File: src/rtl/setpoint_pkg.sv
// Shared definitions for the oven-timer setpoint entry block: BCD digit
// widths, setpoint limits and the push-button state machine encoding.
// SETPOINT_AUTO_REPEAT_EN adds the hold-to-repeat states.
package setpoint_pkg;

    localparam int SEC_ONES_W = 4;
    localparam int SEC_TENS_W = 3;
    localparam int MIN_ONES_W = 4;
    localparam int MIN_TENS_W = 3;

    localparam logic [SEC_TENS_W-1:0] MAX_SEC_TENS = 3'd5;
    localparam logic [MIN_TENS_W-1:0] MAX_MIN_TENS = 3'd5;
    localparam logic [MIN_ONES_W-1:0] MAX_MIN_ONES = 4'd9;
    localparam logic [SEC_ONES_W-1:0] STEP_SEC     = 4'd5;

`ifdef SETPOINT_AUTO_REPEAT_EN
    typedef enum logic [1:0] {
        BTN_IDLE   = 2'd0,
        BTN_FIRST  = 2'd1,
        BTN_DELAY  = 2'd2,
        BTN_REPEAT = 2'd3
    } btn_state_t;
`else
    typedef enum logic [1:0] {
        BTN_IDLE  = 2'd0,
        BTN_FIRST = 2'd1,
        BTN_HELD  = 2'd2
    } btn_state_t;
`endif

endpackage

File: src/rtl/setpoint_entry_button_conditioner.sv
// One push-button channel: 2-flop synchroniser, debounce filter, press FSM
// and (with SETPOINT_AUTO_REPEAT_EN) hold-to-repeat. Emits the clean
// pressed level and a one-cycle registered step request.
module button_conditioner
    import setpoint_pkg::*;
#(
    parameter int DEBOUNCE_CYCLES = 500000,
`ifdef SETPOINT_AUTO_REPEAT_EN
    parameter int REPEAT_DELAY    = 25000000,
    parameter int REPEAT_PERIOD   = 5000000,
`endif
    parameter int CNT_W           = 26
) (
    input  logic clk,
    input  logic rst_n,
    input  logic button_n,
    input  logic hold_idle,
    output logic pressed,
    output logic step_req
);

    localparam logic [CNT_W-1:0] DB_LAST = CNT_W'(DEBOUNCE_CYCLES - 1);

    logic             sync1_r;
    logic             sync2_r;
    logic             clean_r;
    logic             clean_d_r;
    logic [CNT_W-1:0] db_cnt_r;
    btn_state_t       state_r;
    btn_state_t       state_next_s;
    logic             step_req_r;
    logic             step_next_s;
    logic             press_edge_s;

`ifdef SETPOINT_AUTO_REPEAT_EN
    localparam logic [CNT_W-1:0] DLY_LAST = CNT_W'(REPEAT_DELAY - 1);
    localparam logic [CNT_W-1:0] PER_LAST = CNT_W'(REPEAT_PERIOD - 1);
    logic [CNT_W-1:0] rep_cnt_r;
    logic [CNT_W-1:0] rep_next_s;
`endif

    // clean_r is the released(1)/pressed(0) level; pressed is its inverse
    assign pressed      = ~clean_r;
    assign press_edge_s = ~clean_r & clean_d_r;
    assign step_req     = step_req_r;

    // Synchronise the raw level and accept it only after it has been stable
    always_ff @(posedge clk) begin
        if (!rst_n) begin
            sync1_r   <= 1'b1;
            sync2_r   <= 1'b1;
            clean_r   <= 1'b1;
            clean_d_r <= 1'b1;
            db_cnt_r  <= '0;
        end else begin
            sync1_r   <= button_n;
            sync2_r   <= sync1_r;
            clean_d_r <= clean_r;
            if (sync2_r == clean_r) begin
                db_cnt_r <= '0;
            end else if (db_cnt_r == DB_LAST) begin
                clean_r  <= sync2_r;
                db_cnt_r <= '0;
            end else begin
                db_cnt_r <= db_cnt_r + 1'b1;
            end
        end
    end

    // Press FSM next state and step request; release or inhibit forces IDLE
    always_comb begin
        state_next_s = state_r;
        step_next_s  = 1'b0;
`ifdef SETPOINT_AUTO_REPEAT_EN
        rep_next_s   = rep_cnt_r;
`endif
        if (hold_idle || clean_r) begin
            state_next_s = BTN_IDLE;
        end else begin
            case (state_r)
                BTN_IDLE: begin
                    if (press_edge_s) begin
                        state_next_s = BTN_FIRST;
                        step_next_s  = 1'b1;
`ifdef SETPOINT_AUTO_REPEAT_EN
                        rep_next_s   = '0;
`endif
                    end else begin
                        state_next_s = BTN_IDLE;
                    end
                end
`ifdef SETPOINT_AUTO_REPEAT_EN
                // the delay is timed from the first step, so FIRST counts too
                BTN_FIRST: begin
                    state_next_s = BTN_DELAY;
                    rep_next_s   = rep_cnt_r + 1'b1;
                end
                BTN_DELAY: begin
                    if (rep_cnt_r == DLY_LAST) begin
                        state_next_s = BTN_REPEAT;
                        step_next_s  = 1'b1;
                        rep_next_s   = '0;
                    end else begin
                        rep_next_s   = rep_cnt_r + 1'b1;
                    end
                end
                BTN_REPEAT: begin
                    if (rep_cnt_r == PER_LAST) begin
                        step_next_s = 1'b1;
                        rep_next_s  = '0;
                    end else begin
                        rep_next_s  = rep_cnt_r + 1'b1;
                    end
                end
`else
                BTN_FIRST: state_next_s = BTN_HELD;
                BTN_HELD:  state_next_s = BTN_HELD;
`endif
                default: state_next_s = BTN_IDLE;
            endcase
        end
    end

    // FSM state, repeat counter and registered step request
    always_ff @(posedge clk) begin
        if (!rst_n) begin
            state_r    <= BTN_IDLE;
            step_req_r <= 1'b0;
`ifdef SETPOINT_AUTO_REPEAT_EN
            rep_cnt_r  <= '0;
`endif
        end else begin
            state_r    <= state_next_s;
            step_req_r <= step_next_s;
`ifdef SETPOINT_AUTO_REPEAT_EN
            rep_cnt_r  <= rep_next_s;
`endif
        end
    end

endmodule

File: src/rtl/setpoint_entry.sv
// Oven-timer setpoint entry: two conditioned buttons step a BCD mm:ss
// setpoint in 5 s increments (saturating 00:00..59:55); a set->run edge on
// toggle_set issues a one-cycle load strobe to the countdown.
// Optional hold-to-repeat: define SETPOINT_AUTO_REPEAT_EN.
module setpoint_entry
    import setpoint_pkg::*;
#(
    parameter int DEBOUNCE_CYCLES = 500000,
    parameter int REPEAT_DELAY    = 25000000,
    parameter int REPEAT_PERIOD   = 5000000,
    parameter int CNT_W           = 26
) (
    input  logic                  clk,
    input  logic                  rst_n,
    input  logic                  button_inc_n,
    input  logic                  button_dec_n,
    input  logic                  toggle_set,
    output logic [SEC_ONES_W-1:0] sec_ones,
    output logic [SEC_TENS_W-1:0] sec_tens,
    output logic [MIN_ONES_W-1:0] min_ones,
    output logic [MIN_TENS_W-1:0] min_tens,
    output logic                  load,
    output logic                  step_ack
);

    logic inc_pressed_s, dec_pressed_s, inc_req_s, dec_req_s;
    logic run_mode_s, hold_idle_s;
    logic tog_sync1_r, tog_sync2_r, tog_prev_r, tog_prev_valid_r;
    logic [1:0] tog_fill_r;
    logic load_r, step_ack_r;
    logic [SEC_ONES_W-1:0] sec_ones_r, inc_so_s, dec_so_s;
    logic [SEC_TENS_W-1:0] sec_tens_r, inc_st_s, dec_st_s;
    logic [MIN_ONES_W-1:0] min_ones_r, inc_mo_s, dec_mo_s;
    logic [MIN_TENS_W-1:0] min_tens_r, inc_mt_s, dec_mt_s;

    assign run_mode_s  = tog_sync2_r;
    // pressing both buttons together must never start a repeat
    assign hold_idle_s = run_mode_s | (inc_pressed_s & dec_pressed_s);

    button_conditioner #(
        .DEBOUNCE_CYCLES(DEBOUNCE_CYCLES),
`ifdef SETPOINT_AUTO_REPEAT_EN
        .REPEAT_DELAY   (REPEAT_DELAY),
        .REPEAT_PERIOD  (REPEAT_PERIOD),
`endif
        .CNT_W          (CNT_W)
    ) u_inc (
        .clk(clk), .rst_n(rst_n), .button_n(button_inc_n),
        .hold_idle(hold_idle_s), .pressed(inc_pressed_s), .step_req(inc_req_s)
    );

    button_conditioner #(
        .DEBOUNCE_CYCLES(DEBOUNCE_CYCLES),
`ifdef SETPOINT_AUTO_REPEAT_EN
        .REPEAT_DELAY   (REPEAT_DELAY),
        .REPEAT_PERIOD  (REPEAT_PERIOD),
`endif
        .CNT_W          (CNT_W)
    ) u_dec (
        .clk(clk), .rst_n(rst_n), .button_n(button_dec_n),
        .hold_idle(hold_idle_s), .pressed(dec_pressed_s), .step_req(dec_req_s)
    );

    // Synchronise the mode switch; arm edge detection only once the
    // synchroniser holds a real sample, so a switch already high at reset
    // release does not look like a set->run edge
    always_ff @(posedge clk) begin
        if (!rst_n) begin
            tog_sync1_r      <= 1'b0;
            tog_sync2_r      <= 1'b0;
            tog_prev_r       <= 1'b0;
            tog_fill_r       <= 2'b00;
            tog_prev_valid_r <= 1'b0;
            load_r           <= 1'b0;
        end else begin
            tog_sync1_r      <= toggle_set;
            tog_sync2_r      <= tog_sync1_r;
            tog_prev_r       <= tog_sync2_r;
            tog_fill_r       <= {tog_fill_r[0], 1'b1};
            tog_prev_valid_r <= tog_fill_r[1];
            load_r           <= tog_prev_valid_r & tog_sync2_r & ~tog_prev_r;
        end
    end

    // Saturating BCD +5 s and -5 s candidates for the current setpoint
    always_comb begin
        inc_so_s = sec_ones_r; inc_st_s = sec_tens_r;
        inc_mo_s = min_ones_r; inc_mt_s = min_tens_r;
        dec_so_s = sec_ones_r; dec_st_s = sec_tens_r;
        dec_mo_s = min_ones_r; dec_mt_s = min_tens_r;
        if ((min_tens_r == MAX_MIN_TENS) && (min_ones_r == MAX_MIN_ONES) &&
            (sec_tens_r == MAX_SEC_TENS) && (sec_ones_r == STEP_SEC)) begin
            inc_so_s = sec_ones_r;
        end else if (sec_ones_r == 4'd0) begin
            inc_so_s = STEP_SEC;
        end else begin
            inc_so_s = 4'd0;
            if (sec_tens_r != MAX_SEC_TENS) begin
                inc_st_s = sec_tens_r + 3'd1;
            end else begin
                inc_st_s = 3'd0;
                if (min_ones_r != MAX_MIN_ONES) begin
                    inc_mo_s = min_ones_r + 4'd1;
                end else begin
                    inc_mo_s = 4'd0;
                    inc_mt_s = min_tens_r + 3'd1;
                end
            end
        end
        if ((min_tens_r == 3'd0) && (min_ones_r == 4'd0) &&
            (sec_tens_r == 3'd0) && (sec_ones_r == 4'd0)) begin
            dec_so_s = sec_ones_r;
        end else if (sec_ones_r == STEP_SEC) begin
            dec_so_s = 4'd0;
        end else begin
            dec_so_s = STEP_SEC;
            if (sec_tens_r != 3'd0) begin
                dec_st_s = sec_tens_r - 3'd1;
            end else begin
                dec_st_s = MAX_SEC_TENS;
                if (min_ones_r != 4'd0) begin
                    dec_mo_s = min_ones_r - 4'd1;
                end else begin
                    dec_mo_s = MAX_MIN_ONES;
                    dec_mt_s = min_tens_r - 3'd1;
                end
            end
        end
    end

    // Apply a single unambiguous step request; simultaneous requests cancel
    always_ff @(posedge clk) begin
        if (!rst_n) begin
            sec_ones_r <= 4'd0; sec_tens_r <= 3'd0;
            min_ones_r <= 4'd0; min_tens_r <= 3'd0;
            step_ack_r <= 1'b0;
        end else begin
            step_ack_r <= 1'b0;
            if (!run_mode_s && (inc_req_s ^ dec_req_s)) begin
                step_ack_r <= 1'b1;
                if (inc_req_s) begin
                    sec_ones_r <= inc_so_s; sec_tens_r <= inc_st_s;
                    min_ones_r <= inc_mo_s; min_tens_r <= inc_mt_s;
                end else begin
                    sec_ones_r <= dec_so_s; sec_tens_r <= dec_st_s;
                    min_ones_r <= dec_mo_s; min_tens_r <= dec_mt_s;
                end
            end
        end
    end

    assign sec_ones = sec_ones_r;
    assign sec_tens = sec_tens_r;
    assign min_ones = min_ones_r;
    assign min_tens = min_tens_r;
    assign load     = load_r;
    assign step_ack = step_ack_r;

endmodule
File: config.mk
export PLATFORM = asap7
export DESIGN_NAME = setpoint_entry
export DESIGN_NICKNAME = d
export VERILOG_FILES = /design/src/rtl/setpoint_pkg.sv /design/src/rtl/setpoint_entry_button_conditioner.sv /design/src/rtl/setpoint_entry.sv
export SDC_FILE = /design/constraint.sdc
export NUM_CORES = 1
export LEC_CHECK = 0
export ABC_AREA = 1
export BUFFER_PORTS_ARGS = -buffer_cell BUFx2_ASAP7_75t_R
export CAP_MARGIN = 20
export CORE_AREA = 1 1 15.9 12.4
export CORNER = TC
export DETAILED_ROUTE_END_ITERATION = 8
export DIE_AREA = 0 0 16.9 13.4
export PLACE_DENSITY = 0.54
export SLEW_MARGIN = 20
export SYNTH_ARGS = -nofsm -noshare
export SYNTH_HDL_FRONTEND = slang
export SYNTH_SLANG_ARGS = --single-unit
File: constraint.sdc
# times in ps, capacitances in fF
create_clock -name clk -period 737 [get_ports clk]
set_input_delay 0 -clock clk [delete_from_list [all_inputs] [get_ports clk]]
set_output_delay 0 -clock clk [all_outputs]
set_load 5 [all_outputs]
File: asap7_excerpts/config.mk
# Excerpt of asap7/config.mk
# A value set with ?= is a default, which the design's own settings replace.
export DONT_USE_CELLS          = *x1p*_ASAP7* *xp*_ASAP7*
export DONT_USE_CELLS          += SDF* ICG*
export IO_PLACER_H             ?= M4
export IO_PLACER_V             ?= M5
export MIN_ROUTING_LAYER       ?= M2
export MIN_CLK_ROUTING_LAYER   ?= M4
export MAX_ROUTING_LAYER       ?= M7
File: asap7_excerpts/tech.lef
# Excerpt of asap7/lef/asap7_tech_1x_201209.lef
LAYER M2
  TYPE ROUTING ;
  DIRECTION HORIZONTAL ;
  WIDTH 0.018 ;
  PITCH 0.045 0.036 ;
END M2
LAYER M3
  TYPE ROUTING ;
  DIRECTION VERTICAL ;
  PITCH 0.036 ;
  WIDTH 0.018 ;
END M3
LAYER M4
  TYPE ROUTING ;
  DIRECTION HORIZONTAL ;
  PITCH 0.048 ;
  WIDTH 0.024 ;
END M4
LAYER M5
  TYPE ROUTING ;
  DIRECTION VERTICAL ;
  PITCH 0.048 ;
  WIDTH 0.024 ;
END M5
LAYER M6
  TYPE ROUTING ;
  DIRECTION HORIZONTAL ;
  PITCH 0.064 ;
  WIDTH 0.032 ;
END M6
LAYER M7
  TYPE ROUTING ;
  DIRECTION VERTICAL ;
  PITCH 0.064 ;
  WIDTH 0.032 ;
  TYPE ROUTING ;
  DIRECTION VERTICAL ;
END M7
# Excerpt of asap7/lef/asap7sc7p5t_28_R_1x_220121a.lef
SITE asap7sc7p5t
  CLASS CORE ;
  SIZE 0.054 BY 0.270 ;
END asap7sc7p5t
File: asap7_excerpts/setRC.tcl
# Excerpt of asap7/setRC.tcl
# Resistance in kohm and capacitance in fF, per um of wire. Final timing uses extracted values instead.
set_layer_rc -layer M2 -resistance 4.62311E-02 -capacitance 1.84542E-01
set_layer_rc -layer M3 -resistance 3.63251E-02 -capacitance 1.53955E-01
set_layer_rc -layer M4 -resistance 2.03083E-02 -capacitance 1.89434E-01
set_layer_rc -layer M5 -resistance 1.93005E-02 -capacitance 1.71593E-01
set_layer_rc -layer M6 -resistance 1.18619E-02 -capacitance 1.76146E-01
set_layer_rc -layer M7 -resistance 1.25311E-02 -capacitance 1.47030E-01
set_wire_rc -signal -resistance 3.23151E-02 -capacitance 1.73323E-01
set_wire_rc -clock -resistance 5.13971E-02 -capacitance 1.44549E-01
File: asap7_excerpts/cells.lib
/* An excerpt, not the whole library; the values are those that the flow read. It holds, for a
   selection of cell families, the type with the most total area after synthesis. Some cells of the
   worst setup path after synthesis are included. Delay tables are given for some arcs of that path,
   cut to the rows and columns near its slews and loads. The other tables are samples, cut to their
   first index points. Units and nominal conditions, the same in each file, are given once. Other
   cells, attributes and tables are omitted. */
/* asap7/lib/NLDM/asap7sc7p5t_AO_RVT_TT_nldm_211120.lib.gz */
library (asap7sc7p5t_AO_RVT_TT_nldm_211120) {
  delay_model : table_lookup;
  capacitive_load_unit (1,ff);
  leakage_power_unit : "1pW";
  time_unit : "1ps";
  voltage_unit : "1V";
  nom_temperature : 25;
  nom_voltage : 0.7;
  operating_conditions (PVT_0P7V_25C) {
    process : 1;
    temperature : 25;
    voltage : 0.7;
  }
  lu_table_template (delay_template_7x7_x1) {
    variable_1 : input_net_transition;
    variable_2 : total_output_net_capacitance;
  }
  cell (AO21x1_ASAP7_75t_R) {
    area : 0.08748;
    pin (Y) {
      direction : output;
      function : "(A1 * A2) + (B)";
      timing () {
        related_pin : "A1";
        timing_sense : positive_unate;
        timing_type : combinational;
        cell_fall (delay_template_7x7_x1) {
          index_1 ("20, 40");
          index_2 ("0.72, 1.44, 2.88");
          values ( \
            "24.4273, 27.4572, 32.7291", \
            "29.9196, 33.0527, 38.3962" \
          );
        }
      }
    }
    pin (A1) {
      direction : input;
      capacitance : 0.556025;
    }
    pin (A2) {
      direction : input;
      capacitance : 0.57002;
    }
    pin (B) {
      direction : input;
      capacitance : 0.570737;
    }
  }
}
/* asap7/lib/NLDM/asap7sc7p5t_INVBUF_RVT_TT_nldm_220122.lib.gz */
library (asap7sc7p5t_INVBUF_RVT_TT_nldm_211120) {
  lu_table_template (delay_template_7x7_x1) {
    variable_1 : input_net_transition;
    variable_2 : total_output_net_capacitance;
  }
  cell (INVx1_ASAP7_75t_R) {
    area : 0.04374;
    leakage_power () {
      value : 51.1588;
    }
    pin (Y) {
      direction : output;
      function : "!A";
      timing () {
        related_pin : "A";
        timing_sense : negative_unate;
        timing_type : combinational;
        cell_fall (delay_template_7x7_x1) {
          index_1 ("20, 40");
          index_2 ("0.72, 1.44, 2.88");
          values ( \
            "10.1061, 13.3743, 18.4017", \
            "13.269, 17.8226, 24.5832" \
          );
        }
      }
    }
    pin (A) {
      direction : input;
      capacitance : 0.619928;
    }
  }
}
/* asap7/lib/NLDM/asap7sc7p5t_SEQ_RVT_TT_nldm_220123.lib */
library (asap7sc7p5t_SEQ_RVT_TT_nldm_220123) {
  lu_table_template (delay_template_7x7) {
    variable_1 : input_net_transition;
    variable_2 : total_output_net_capacitance;
  }
  power_lut_template (passive_power_template_7x1) {
    variable_1 : input_transition_time;
  }
  cell (DFFHQNx1_ASAP7_75t_R) {
    area : 0.2916;
    leakage_power () {
      value : 229.737;
    }
    pin (QN) {
      direction : output;
      function : "IQN";
      timing () {
        related_pin : "CLK";
        timing_sense : non_unate;
        timing_type : rising_edge;
        cell_fall (delay_template_7x7) {
          index_1 ("5, 10");
          index_2 ("2.88, 5.76, 11.52");
          values ( \
            "58.9449, 71.3712, 92.0028", \
            "60.6831, 73.1098, 93.7363" \
          );
        }
      }
    }
    pin (CLK) {
      direction : input;
      capacitance : 0.474736;
      internal_power () {
        when : "(!D * !QN)";
        fall_power (passive_power_template_7x1) {
          index_1 ("5, 10, 20");
          values ( \
            "0.573837, 0.570405, 0.564506" \
          );
        }
      }
    }
    pin (D) {
      direction : input;
      capacitance : 0.558822;
    }
    ff (IQN,IQNN) {
      clocked_on : "CLK";
      next_state : "!D";
    }
  }
}
/* asap7/lib/NLDM/asap7sc7p5t_SIMPLE_RVT_TT_nldm_211120.lib.gz */
library (asap7sc7p5t_SIMPLE_RVT_TT_nldm_211120) {
  lu_table_template (delay_template_7x7_x1) {
    variable_1 : input_net_transition;
    variable_2 : total_output_net_capacitance;
  }
  power_lut_template (power_template_7x7_x1) {
    variable_1 : input_transition_time;
    variable_2 : total_output_net_capacitance;
  }
  cell (NAND2x1_ASAP7_75t_R) {
    area : 0.08748;
    leakage_power () {
      value : 91.2355;
    }
    pin (Y) {
      direction : output;
      function : "(!A) + (!B)";
      timing () {
        related_pin : "A";
        timing_sense : negative_unate;
        timing_type : combinational;
        cell_fall (delay_template_7x7_x1) {
          index_1 ("10, 20");
          index_2 ("0.72, 1.44");
          values ( \
            "8.81233, 10.9406", \
            "10.6367, 13.1409" \
          );
        }
      }
      timing () {
        related_pin : "B";
        timing_sense : negative_unate;
        timing_type : combinational;
        cell_rise (delay_template_7x7_x1) {
          index_1 ("10, 20, 40");
          index_2 ("0.72, 1.44, 2.88");
          values ( \
            "10.162, 13.1686, 19.0423", \
            "13.3084, 16.7799, 22.6515", \
            "17.7759, 22.5123, 29.8862" \
          );
        }
      }
    }
    pin (A) {
      direction : input;
      capacitance : 0.990183;
    }
    pin (B) {
      direction : input;
      capacitance : 0.990331;
    }
  }
  cell (NAND3x1_ASAP7_75t_R) {
    area : 0.16038;
    pin (Y) {
      direction : output;
      function : "(!A) + (!B) + (!C)";
      timing () {
        related_pin : "A";
        timing_sense : negative_unate;
        timing_type : combinational;
        cell_fall (delay_template_7x7_x1) {
          index_1 ("20, 40");
          index_2 ("2.88, 5.76");
          values ( \
            "17.7969, 25.8329", \
            "22.8364, 32.2364" \
          );
        }
      }
    }
    pin (A) {
      direction : input;
      capacitance : 1.29358;
    }
    pin (B) {
      direction : input;
      capacitance : 1.26033;
    }
    pin (C) {
      direction : input;
      capacitance : 1.208;
    }
  }
  cell (NOR2x1_ASAP7_75t_R) {
    area : 0.08748;
    leakage_power () {
      value : 82.0628;
    }
    pin (Y) {
      direction : output;
      function : "(!A * !B)";
      internal_power () {
        related_pin : "B";
        rise_power (power_template_7x7_x1) {
          index_1 ("5, 10, 20");
          index_2 ("0.72, 1.44");
          values ( \
            "0.228081, 0.232551", \
            "0.22085, 0.227728", \
            "0.215885, 0.21955" \
          );
        }
      }
    }
    pin (A) {
      direction : input;
      capacitance : 1.00136;
    }
    pin (B) {
      direction : input;
      capacitance : 1.01718;
    }
  }
  cell (NOR2x2_ASAP7_75t_R) {
    area : 0.1458;
    pin (Y) {
      direction : output;
      function : "(!A * !B)";
      timing () {
        related_pin : "B";
        timing_sense : negative_unate;
        timing_type : combinational;
        cell_fall (delay_template_7x7_x1) {
          index_1 ("40, 80, 160");
          index_2 ("1.44, 2.88");
          values ( \
            "15.4181, 19.7415", \
            "20.3562, 26.1443", \
            "27.1927, 35.0518" \
          );
        }
      }
    }
    pin (A) {
      direction : input;
      capacitance : 1.93079;
    }
    pin (B) {
      direction : input;
      capacitance : 2.05083;
    }
  }
}
# ---- The excerpt's cells in the synthesized netlist
# cell_type count area_um2
set synth_cell_usage {}
lappend synth_cell_usage {DFFHQNx1 85 24.786}
lappend synth_cell_usage {NOR2x1 49 4.287}
lappend synth_cell_usage {NAND2x1 46 4.024}
lappend synth_cell_usage {INVx1 85 3.718}
lappend synth_cell_usage {AO21x1 26 2.274}
lappend synth_cell_usage {NAND3x1 10 1.604}
lappend synth_cell_usage {NOR2x2 11 1.604}
lappend synth_cell_usage {{other types (28)} 204 21.768}
lappend synth_cell_usage {total 516 64.065}

# ---- Cell delays on the worst setup path before layout
# OpenSTA, ideal clock, no wires.
dict set report synth_launch {
  kind {register to register}
  launch_clk_at_ps 0.0
}
# cell_type arc edge_in_out input_transition_ps fanout load_fF arc_delay_ps
set synth_path_arcs {}
lappend synth_path_arcs {DFFHQNx1 {CLK to QN} {rise to fall} 0.0 6 5.87 70.0}
lappend synth_path_arcs {INVx2 {A to Y} {fall to rise} 53.8 3 7.62 35.6}
lappend synth_path_arcs {NOR2x2 {B to Y} {rise to fall} 44.2 2 1.56 16.3}
lappend synth_path_arcs {NAND2x1 {B to Y} {fall to rise} 16.5 2 1.94 17.5}
lappend synth_path_arcs {INVx1 {A to Y} {rise to fall} 25.8 1 0.95 12.2}
lappend synth_path_arcs {NAND2x1 {A to Y} {fall to rise} 13.0 1 0.99 14.3}
lappend synth_path_arcs {NAND2x1 {A to Y} {rise to fall} 16.4 1 0.96 10.8}
lappend synth_path_arcs {AOI21x1 {A2 to Y} {fall to rise} 12.1 3 2.84 20.5}
lappend synth_path_arcs {NAND3x1 {A to Y} {rise to fall} 34.9 4 3.41 23.2}
lappend synth_path_arcs {AO21x1 {A1 to Y} {fall to fall} 31.1 1 2.04 32.8}
lappend synth_path_arcs {NOR2x2 {B to Y} {fall to rise} 19.3 1 0.56 10.1}
dict set report synth_capture {
  t_arrival_ps 263.4
  t_required_ps 716.8
  setup_slack_ps 453.4
}

==> flow_metrics.tcl <==
set metrics [dict create \
    status "completed" \
    syn_avg_cell_area_um2 0.1242 \
    syn_to_final_growth_pct 7.282 \
    cts_setup_buffers 0 \
    pwr-share-seq 0.622 \
    dieArea_um2 226.5 \
    crit_type "reg -> reg" \
    ys_seq_area_frac 0.3869 \
    gp_congestion 0.5449 \
    synthDistinctLibCells 35 \
    ant_nets 0 \
    netlist_instances 516 \
    regToRegStartpoint "u_dec.db_cnt_r[15]" \
    wl_m3_um 448 \
    swShare 0.2172 \
    setup_viol 0 \
    drt_pass1_iterations 2 \
    drc 0 \
    wl_um 991 \
    grt_pass1_vias 3803 \
    post-route-period-util 0.4303 \
    wl_m2_um 474 \
    routedWlPerCell_um 1.576 \
    irDropWorstVdd_uv 1102 \
    core_region_area_um2 164.4 \
    max_clock_freq_mhz 3154 \
    synthTopCellsByCount "DFFHQNx1 (85), INVx1 (85), NOR2x1 (49)" \
    cts_tree "built" \
    cts_root_buf "BUFx4" \
    slew_headroom 0.4293 \
    yosys.area.top_type_share 0.3869 \
    cts.sinks 85 \
    clkTransAtPathRegs_ps 24 \
    tightest_slew_ps 182.6 \
    synth.cell_area_um2 64.07 \
    grt_max_degree 22 \
    antenna_cells 0 \
    cts_buffers 9 \
    setup_ws_ps 419.9 \
    rsz0062_at_grt "false" \
    finalHoldViolCount 0 \
    nNetsFinal 549 \
    path_max_fanout 14 \
    cts_resized 0 \
    synthArstFlopShare 0 \
    routed_via_density 6.227 \
    utilization 0.4181 \
    drtIter0Drc 59 \
    clock_path_buffers 2 \
    comb_power_share 0.029 \
    clock_skew_ps 4.147 \
    vias 3917 \
    synth_area_leaders "DFFHQNx1 (39%), NOR2x1 (6.7%), NAND2x1 (6.3%)" \
    hp-class "in -> reg" \
    die_h_um 13.40 \
    max-cap-violations 0 \
    cp-start-kind "flip-flop" \
    num_io_pins 21 \
    yosys_warnings 1 \
    initial_core_util 0.3897 \
    cp.required_ps 797 \
    p_switching_uw 47.76 \
    p_per_area_nw_per_um2 3199 \
    finalSetupTns_ps 0 \
    drive_above_1_share 0.2413 \
    endpoint_kind "flip-flop" \
    crit_path_start "u_dec.db_cnt_r[15]" \
    internal_power_uw 172.1 \
    synth_top_area_cell "DFFHQNx1" \
    cts_hold_buffers 12 \
    pwr-share-clk 0.350 \
    hold_start "toggle_set" \
    post-route-min-period_ps 317.1 \
    h-tree-depth 3 \
    dpl_worst_slack_ps 389.4 \
    fp.dieW_um 16.90 \
    port_buffers 18 \
    worstPathArrival_ps 378 \
    m4WireLength_um 45 \
    leakagePower_nw 62.17 \
    grt_pass1_wl_um 1672 \
    grt_overflow_total 0 \
    post-dp-hpwl_um 732.6 \
    row_count 41 \
    insertion_delay_ps 65 \
    track_usage 0.05639 \
    ys_ff_latch 85 \
    drv_slew 0 \
    synth-main-ff-cell "DFFHQNx1" \
]
==> final cells by class <==
class | count | area [um2]
clock buffer | 13 | 1.385
clock inverter | 1 | 0.07290
fill | 866 | 95.66
inverter | 93 | 4.243
multi-input combinational | 322 | 33.43
sequential | 85 | 24.79
tap | 82 | 2.391
tie | 2 | 0.08748
timing repair buffer | 31 | 2.333
==> state kept, by name, summed over array words and instances (netlist names), 2 cells and up <==
register,cells
u_inc.db_cnt_r,26
min_tens,3
u_inc.state_r,2
min_ones,4
u_dec.state_r,2
u_dec.db_cnt_r,26
sec_tens,3
tog_fill_r,2
==> critical path, cell delays in order, from the launching register on <==
cell and delay, ps:
DFFHQNx1 70, INVx1 24, AND4x1 33, AND4x1 39
NAND2x2 17, NAND2x2 45, INVx3 41, NAND2x2 26
NOR2x2 11
==> stage by stage <==
stage	hold slack (ps)	area [um2]	total power, mW	instances
global route	1.120	68.73	0.2265	629
global placement	24.82	66.25	0.1477	602
CTS	2.120	68.58	0.2225	628
floorplan	-10.61	64.11	0.1472	517
finish	4.069	68.73	0.2199	629
detailed placement	24.95	66.25	0.1477	602
==> cell families after synthesis <==
kind of cell	Yosys count	share of synthesized area
DFF	85	0.3869
AOI/OAI and AO/OA	81	0.1318
xor gates and xnor gates	14	0.03550
other	1	0.0006827
and+or+nand+nor	227	0.3546
buffers and inverters	108	0.09058
==> placed cells by master (no fill, tap or decap), types with 2 or more instances in the layout <==
master    instances
AND2x2           18
AND3x1           42
AND4x1           20
AND5x1            2
AO21x1           26
AO32x1            2
AOI21x1          23
BUFx2            32
BUFx4             9
DFFHQNx1         85
INVx1            85
INVx2             4
INVx3             5
NAND2x1          46
NAND2x2           8
NAND3x1          10
NAND3x2           2
NOR2x1           49
NOR2x2           11
OA21x2           21
OAI21x1           8
OR2x2             4
OR3x1            10
TIELOx1           2
XNOR2x2           2
XOR2x1            2
XOR2x2           10
==> power by group through the flow <==
stage | registers [mW] | logic, mW | clock network (mW)
after global routing | 0.137 | 0.00671 | 0.0832
after CTS | 0.137 | 0.00631 | 0.0795
after detailed placement | 0.143 | 0.00520 | 0
final | 0.137 | 0.00632 | 0.0769
after floorplan | 0.142 | 0.00474 | 0
after global placement | 0.142 | 0.00518 | 0
==> path summary, 6_finish.rpt <==
| check | cells past startpoint | slack [ps] | endpoint |
|---|---|---|---|
| hold reg to reg | 1 | 43 | u_inc.sync2_r |
| setup reg to reg | 8 | 420 | u_dec.db_cnt_r[20] |
| hold / removal | 5 | 4 | tog_sync1_r |
| setup / recovery | 8 | 420 | u_dec.db_cnt_r[20] |
==> per-layer routing <==
metal,up-vias,share of wire,global-route usage
M7,-,0,0
M6,0,0,0
M5,0,0.022,0.01526
M4,23,0.045,0.02110
M3,104,0.45,0.1054
M2,2096,0.48,0.1350
M1,1694,-,-
No activity file was read; power rests on OpenSTA's default activity.
